==> src/rtl/sub_pkg.sv <==
// Shared definitions for the bit-serial subtractor: FSM state encoding and default width.
package sub_pkg;

    localparam int WIDTH_DEFAULT = 8;

    typedef enum logic [1:0] {
        IDLE = 2'd0,
        RUN  = 2'd1,
        DONE = 2'd2
    } state_t;

endpackage

==> src/rtl/full_subtractor.sv <==
// One-bit combinational full subtractor: a - b - borrow_in.
module full_subtractor (
    input  logic i_a,
    input  logic i_b,
    input  logic i_borrow,
    output logic o_diff,
    output logic o_borrow
);

    always_comb begin
        o_diff   = i_a ^ i_b ^ i_borrow;
        o_borrow = (~i_a & i_b) | (~(i_a ^ i_b) & i_borrow);
    end

endmodule

==> src/rtl/serial_subtractor.sv <==
// Bit-serial unsigned subtractor (LSB first, one bit per clock) with valid/ready handshakes.
// Optional signed-overflow flag o_overflow is built when SERIAL_SUB_OVF_EN is defined.
module serial_subtractor
    import sub_pkg::*;
#(
    parameter int WIDTH = WIDTH_DEFAULT
) (
    input  logic             i_clk,
    input  logic             i_reset,
    input  logic             i_valid,
    output logic             o_ready,
    input  logic [WIDTH-1:0] i_a,
    input  logic [WIDTH-1:0] i_b,
    output logic             o_valid,
    input  logic             i_ready,
    output logic [WIDTH-1:0] o_diff,
`ifdef SERIAL_SUB_OVF_EN
    output logic             o_overflow,
`endif
    output logic             o_borrow
);

    localparam int CNT_W = $clog2(WIDTH);
    localparam logic [CNT_W-1:0] LAST = CNT_W'(WIDTH - 1);

    state_t           state;
    state_t           next_state;
    logic [WIDTH-1:0] a_sr;
    logic [WIDTH-1:0] b_sr;
    logic             borrow;
    logic [CNT_W-1:0] cnt;
    logic             bit_diff;
    logic             bit_borrow;
    logic             last_bit;

    full_subtractor u_fs (
        .i_a      (a_sr[0]),
        .i_b      (b_sr[0]),
        .i_borrow (borrow),
        .o_diff   (bit_diff),
        .o_borrow (bit_borrow)
    );

    assign last_bit = (state == RUN) && (cnt == LAST);

    always_ff @(posedge i_clk or posedge i_reset) begin
        if (i_reset) begin
            state <= IDLE;
        end else begin
            state <= next_state;
        end
    end

    always_comb begin
        next_state = state;
        case (state)
            IDLE:    if (i_valid) next_state = RUN;
            RUN:     if (cnt == LAST) next_state = DONE;
            DONE:    if (i_ready) next_state = IDLE;
            default: next_state = IDLE;
        endcase
    end

    always_comb begin
        o_ready = 1'b0;
        o_valid = 1'b0;
        case (state)
            IDLE:    o_ready = 1'b1;
            DONE:    o_valid = 1'b1;
            default: ;
        endcase
    end

    // The minuend register doubles as the result shift register: each consumed
    // minuend bit leaves the LSB while its diff bit enters the MSB.
    always_ff @(posedge i_clk or posedge i_reset) begin
        if (i_reset) begin
            a_sr       <= '0;
            b_sr       <= '0;
            borrow     <= 1'b0;
            cnt        <= '0;
            o_diff     <= '0;
            o_borrow   <= 1'b0;
`ifdef SERIAL_SUB_OVF_EN
            o_overflow <= 1'b0;
`endif
        end else if ((state == IDLE) && i_valid) begin
            a_sr   <= i_a;
            b_sr   <= i_b;
            borrow <= 1'b0;
            cnt    <= '0;
        end else if (state == RUN) begin
            a_sr   <= {bit_diff, a_sr[WIDTH-1:1]};
            b_sr   <= {1'b0, b_sr[WIDTH-1:1]};
            borrow <= bit_borrow;
            if (!last_bit) begin
                cnt <= cnt + CNT_W'(1);
            end else begin
                // Outputs only change here, so they hold the last result in IDLE/RUN.
                o_diff     <= {bit_diff, a_sr[WIDTH-1:1]};
                o_borrow   <= bit_borrow;
`ifdef SERIAL_SUB_OVF_EN
                o_overflow <= (a_sr[0] != b_sr[0]) && (bit_diff != a_sr[0]);
`endif
            end
        end
    end

endmodule

==> config.mk <==
export PLATFORM = ihp-sg13g2
export DESIGN_NAME = serial_subtractor
export DESIGN_NICKNAME = d
export VERILOG_FILES = /design/src/rtl/sub_pkg.sv /design/src/rtl/full_subtractor.sv /design/src/rtl/serial_subtractor.sv
export SDC_FILE = /design/constraint.sdc
export NUM_CORES = 1
export LEC_CHECK = 0
export ABC_AREA = 0
export BUFFER_PORTS_ARGS = -buffer_cell sg13g2_buf_2
export CORE_MARGIN = 35
export CORE_UTILIZATION = 40
export CTS_CLUSTER_DIAMETER = 50
export DETAILED_ROUTE_END_ITERATION = 12
export SETUP_SLACK_MARGIN = 0.3
export SLEW_MARGIN = 20
export SYNTH_ARGS = -nofsm -noshare
export SYNTH_HDL_FRONTEND = slang
export SYNTH_SLANG_ARGS = --single-unit
==> constraint.sdc <==
create_clock -name i_clk -period 2 [get_ports i_clk]
set_input_delay 0.1 -clock i_clk [delete_from_list [all_inputs] [get_ports i_clk]]
set_output_delay 0.1 -clock i_clk [all_outputs]
set_load 0.02 [all_outputs]
==> impl_metrics.env, run 1 <==
export IMPL_cap_viol_max_count=0
export IMPL_yosysSeqAreaShare=0.608
export IMPL_die_area_sq_mm=0.0222
export IMPL_dp_worst_setup_slack_ps=785
export IMPL_post_cts_resized_instances=0
export IMPL_cp_cell_sequence="buf_1, nor2b_1, buf_1, a22oi_1, o21ai_1"
export IMPL_yosysWarningCount=1
export IMPL_cts_hold_repair_buffers=0
export IMPL_grt_total_usage=0.0332
export IMPL_areaGrowthSynthToFinish_pct=18.2
export IMPL_gp_routability_congestion=0.501
export IMPL_fin_worst_skew_ps=5.54
export IMPL_drt_pass1_iterations=4
export IMPL_htreeDepth=3
export IMPL_antenna_cells_inserted=0
export IMPL_cp_data_required_time_ps=2090
export IMPL_maxClockFrequency_mhz=813
export IMPL_postSynthNetCount=153
export IMPL_global_route_overflow_total=0
export IMPL_finalMaxSlewViolations=0
export IMPL_hp_class="in -> reg"
export IMPL_final_util=0.496
export IMPL_timing_setup_tns_ps=0
export IMPL_nets=201
export IMPL_holdPathStages=3
export IMPL_io_count=31
export IMPL_path_common_cell="buf_1"
export IMPL_fin_ws_ps=770
export IMPL_antenna_found_initial=0
export IMPL_cts_setup_buffers=0
export IMPL_cp_num_buf_inv=2
export IMPL_status="complete, no violations"
export IMPL_worst_path_max_delay_cell="nor2b_1"
export IMPL_std_cell_rows=20
export IMPL_grt_pass1_wl_microns=7890
export IMPL_syn_area_sq_mm=0.00250
export IMPL_worstSkewPairLatency_ps=220
export IMPL_clk_path_buf_depth=2
export IMPL_initial_core_util=0.420
export IMPL_worst_path_max_fanout=8
export IMPL_routed_wire_length_per_instance_microns=29.3
export IMPL_core_area_sq_mm=0.00595
export IMPL_min_period_ps=1230
export IMPL_dieHeight_microns=149
export IMPL_routed_vias_inst=6.16
export IMPL_clock_root_buffer="buf_4"
export IMPL_die_width_microns=149
export IMPL_p_leak_uw=0.201
export IMPL_final_critical_path_share_of_the_clock_period=0.615
export IMPL_power_per_cell_area_mw_per_mm2=782
export IMPL_number_of_global_route_vias_before_repair=1190
export IMPL_io_buffers=30
export IMPL_worst_setup_path_type="reg -> reg"
export IMPL_worst_setup_hold_path_clk_slew_ps=40
export IMPL_final_fill_count=355
export IMPL_drt_initial_drc_count=28
export IMPL_cts_sinks=31
export IMPL_cts_tree="done"
export IMPL_worstSetupPathDepth=5
export IMPL_synth_cell_types=20
export IMPL_cp_top_family="buffers and inverters"
export IMPL_post_route_cells_drive_above_1_share=0.222
export IMPL_worst_setup_path_end_kind="flip-flop"
export IMPL_finalHoldViolations=0
export IMPL_ir_drop_mv=5.29
export IMPL_vias=1109
export IMPL_floorplan_tapcells=0
export IMPL_drt_total_wl_microns=5270
export IMPL_worst_endpoint_arrival_ps=1320
export IMPL_synth_cells=133
export IMPL_ys_ff_latch=31
export IMPL_estimated_wirelength_of_the_detail_placed_design_microns=4150
export IMPL_total_power_uw=2310
export IMPL_drv_fanout=0
export IMPL_route_detailed_drc=0
export IMPL_grt_setup_unrepaired="false"
export IMPL_final_setup_viol_count=0
export IMPL_route_antenna_remaining_nets=0
export IMPL_numCtsBuffers=9
export IMPL_cp_start_kind="flip-flop"
export IMPL_worst_r2r_cell_count=5
export IMPL_avgSynthCellArea_sq_um=18.8
export IMPL_tightestPinTransition_ps=370
export IMPL_grt_start_max_net_pins=9
export IMPL_slowest_delay_ps=320
export IMPL_max_slew_margin=0.852
[cell usage after synthesis]
master,count,area share
and4_1,1,0.0058
nor2b_1,4,0.015
nand3_1,4,0.015
a221oi_1,1,0.0058
a21o_1,1,0.0051
nand4_1,1,0.0044
nand2_1,18,0.052
nor2_2,1,0.0044
buf_1,4,0.012
dfrbpq_1,31,0.61
mux2_1,8,0.058
nor2_1,3,0.0087
inv_1,8,0.017
a22oi_1,15,0.065
nand2b_1,1,0.0036
buf_2,3,0.011
o21ai_1,19,0.069
xnor2_1,2,0.012
a21oi_1,7,0.025
nor3_1,1,0.0036
[layer usage]
metal	GRT usage	routed length, microns
Metal2	0.0817	2850
Metal3	0.0541	2370
Metal4	0	48
Metal5	0	0
[sequential cells by signal, indices dropped and copies added (netlist names)]
| name | count |
|---|---|
| o_borrow | 1 |
| o_diff | 8 |
| b_sr | 8 |
| a_sr | 8 |
| cnt | 3 |
| state | 2 |
| borrow | 1 |
[area by class of cell]
class	count	area, sq um	share of cell area
repair buffers	44	374	0.127
multi-input cells	87	880	0.298
flip-flops and latches	31	1520	0.514
clock buffers	9	131	0.0443
inverters	8	43.5	0.0148
clock inverters	1	5.44	0.00184
[metrics by stage]
stage | hold slack [ps] | area (sq um) | std cells
4_1_cts | 58.9 | 2950 | 180
3_5_place_dp | 285 | 2820 | 170
3_3_place_gp | 274 | 2820 | 170
2_1_floorplan | 202 | 2500 | 133
6_report | 66.9 | 2950 | 180
5_1_grt | 51.5 | 2950 | 180
[cells by family after synthesis]
| kind of cell | after synthesis | synth area share |
|---|---|---|
| flops | 31 | 0.608 |
| compound gates | 43 | 0.170 |
| xor+xnor | 2 | 0.0116 |
| simple gates | 34 | 0.112 |
| buf+inv | 15 | 0.0400 |
| mux | 8 | 0.0581 |
[cell usage in the layout (no fill, tap or decap), drive strengths merged, types with 2 or more instances in the layout]
cell / instances
dfrbpq: 31
o21ai: 19
a22oi: 15
nand2: 18
mux2: 8
nand3: 4
xnor2: 2
a21oi: 7
inv: 9
buf: 53
nor2: 4
nor2b: 4
[report_power, final]
| group | switching (uW) | total (uW) | internal, uW |
|---|---|---|---|
| Combinational | 362 | 642 | 280 |
| Sequential | 126 | 1360 | 1230 |
| Clock | 144 | 309 | 166 |
| Total | 632 | 2310 | 1680 |
[worst paths after layout]
path	from	to	slack, ps
max reg2reg	state[0]	a_sr[1]	770
min	i_b[7]	b_sr[7]	70
min in group asynchronous	i_reset	borrow	180
max in group asynchronous	i_reset	a_sr[2]	1310
max	state[0]	a_sr[1]	770
min reg2reg	b_sr[7]	b_sr[7]	300
[tightest hold or removal path, delay by kind of cell]
family / cells / cell delay [ps]
AND/OR/NAND/NOR: 2 / 90
buffers and inverters: 1 / 60
No activity file was read; power rests on OpenSTA's default activity.
==> run 2, diff against run 1 <==
clock period = 1 ns   (was 2 ns; I/O delays follow)
==> run 2 against run 1 <==
- via count is 11% higher
- fmax is 42% higher
- clock power is 130% higher
- cell area is 16% higher
- worst hold slack worse by 46 ps
- flip-flop and latch count stayed put
==> impl_metrics.env, run 2 (same netlist as run 1, synthesis figures left out) <==
export IMPL_status="complete, no violations"
export IMPL_vias=1226
export IMPL_clk_path_buf_depth=2
export IMPL_ir_drop_mv=19.7
export IMPL_placedInstanceArea_sq_mm=0.00290
export IMPL_use_metal4=0
export IMPL_worst_r2r_cell_count=4
export IMPL_drt_total_wl_microns=5860
export IMPL_worst_setup_path_end_kind="flip-flop"
export IMPL_fin_worst_skew_ps=6.35
export IMPL_reg_largest_list="a_sr x8, b_sr x8, o_diff x8"
export IMPL_floorplan_tapcells=0
export IMPL_drv_fanout=0
export IMPL_worst_hold_slack_ps=21.1
export IMPL_min_period_ps=864
export IMPL_power_per_cell_area_mw_per_mm2=1560
export IMPL_routed_wire_length_per_instance_microns=28.2
export IMPL_worst_endpoint_arrival_ps=960
export IMPL_worst_setup_hold_path_clk_slew_ps=40
export IMPL_areaGrowthSynthToFinish_pct=37.6
export IMPL_grt_start_max_net_pins=9
export IMPL_std_cell_rows=20
export IMPL_global_route_overflow_total=0
export IMPL_reg_to_reg_end="o_diff[5]"
export IMPL_worstSkewPairLatency_ps=220
export IMPL_p_leak_uw=0.180
export IMPL_max_slew_margin=0.914
export IMPL_numCtsBuffers=9
export IMPL_post_route_cells_drive_above_1_share=0.399
export IMPL_drt_pass1_iterations=4
export IMPL_grt_setup_unrepaired="true"
export IMPL_cap_viol_max_count=0
export IMPL_layout_cells_most_common="buf_2"
export IMPL_final_setup_viol_count=0
export IMPL_holdCritStartpoint="i_b[7]"
export IMPL_hold_path_end="b_sr[7]"
export IMPL_grt_pass1_wl_microns=8670
export IMPL_route_antenna_remaining_nets=0
export IMPL_cp_start_kind="flip-flop"
export IMPL_tightestPinTransition_ps=216
export IMPL_htreeDepth=3
export IMPL_cts_tree="done"
export IMPL_die_area_sq_mm=0.0222
export IMPL_nets=223
export IMPL_core_area_sq_mm=0.00595
export IMPL_grt_busiest_layer="Metal2"
export IMPL_final_critical_path_share_of_the_clock_period=0.864
export IMPL_estimated_wirelength_of_the_detail_placed_design_microns=4180
export IMPL_reg2reg_setup_slack_ps=140
export IMPL_timing_rr_start="state[0]"
export IMPL_hp_class="in -> reg"
export IMPL_routed_vias_inst=5.89
export IMPL_fin_ws_ps=136
export IMPL_grt_total_usage=0.0363
export IMPL_io_count=31
export IMPL_worst_path_max_fanout=8
export IMPL_finalHoldViolations=0
export IMPL_dieHeight_microns=149
export IMPL_cts_sinks=31
export IMPL_gp_routability_congestion=0.510
export IMPL_io_buffers=30
export IMPL_initial_core_util=0.420
export IMPL_post_route_cell_area_sq_mm=0.00344
export IMPL_number_of_global_route_vias_before_repair=1294
export IMPL_use_metal2=0.0894
export IMPL_timing_setup_tns_ps=0
export IMPL_dp_worst_setup_slack_ps=105
export IMPL_total_power_uw=5360
export IMPL_worst_setup_path_type="reg -> reg"
export IMPL_die_width_microns=149
export IMPL_drt_initial_drc_count=41
export IMPL_finalMaxSlewViolations=0
export IMPL_antenna_cells_inserted=0
export IMPL_holdPathStages=3
export IMPL_clock_root_buffer="buf_4"
export IMPL_route_detailed_drc=0
export IMPL_antenna_found_initial=0
export IMPL_maxClockFrequency_mhz=1160
export IMPL_grt_metal3_usage=0.0589
export IMPL_layout_cells_most_common_list="buf_2 (35), dfrbpq_1 (26), buf_1 (25)"
export IMPL_cts_hold_repair_buffers=0
export IMPL_startpoint="state[0]"
export IMPL_cp_data_required_time_ps=1100
## run 2: cell count changes in the layout (fill, tap and decap cells not counted), sizes merged
| cell | before | now |
|---|---|---|
| buf | 53 | 81 |
## run 2: worst max-delay path, cell delays in order (launching register included)
cell      delay, ps
dfrbpq_2        220
nand4_1         150
nor2_2          110
buf_8           110
mux2_1          160
## run 2: stage by stage
stage / instances / utilization
2_1_floorplan: 133 / -
6_report: 208 / 0.578
3_5_place_dp: 176 / 0.487
5_1_grt: 208 / 0.578
4_1_cts: 205 / 0.552
3_3_place_gp: 176 / 0.487
## run 2: per-layer routing
layer,wire [microns],up-vias
Metal2,3290,563
Metal1,-,649
Metal5,0,-
Metal4,55,0
Metal3,2520,14
## run 2: cell type report
type	count	area [sq um]
repair buffers	66	733
fillers	332	2510
clock buffers	15	174
inverters	8	50.8
flip-flops and latches	31	1530
multi-input cells	87	947
clock inverters	1	5.44
## run 2: worst max path at each step
| stage | to | slack [ps] | cells past startpoint |
|---|---|---|---|
| after detailed placement | b_sr[1] | 110 | 4 |
| after CTS | o_diff[5] | 150 | 4 |
| after floorplan | o_borrow | 100 | 3 |
| after global placement | b_sr[3] | 140 | 4 |
| after global routing | o_diff[5] | 100 | 4 |
| final | o_diff[5] | 140 | 4 |
## run 2: what timing repair did
action,in CTS,in global routing
setup buffers,13,3
resized for setup,29,15
endpoints found under the setup margin,32,33
pin swaps,17,5
## run 2: where the power goes
part,switching (uW),internal [uW]
Clock,304,399
Combinational,957,978
Sequential,242,2480
Total,1500,3860
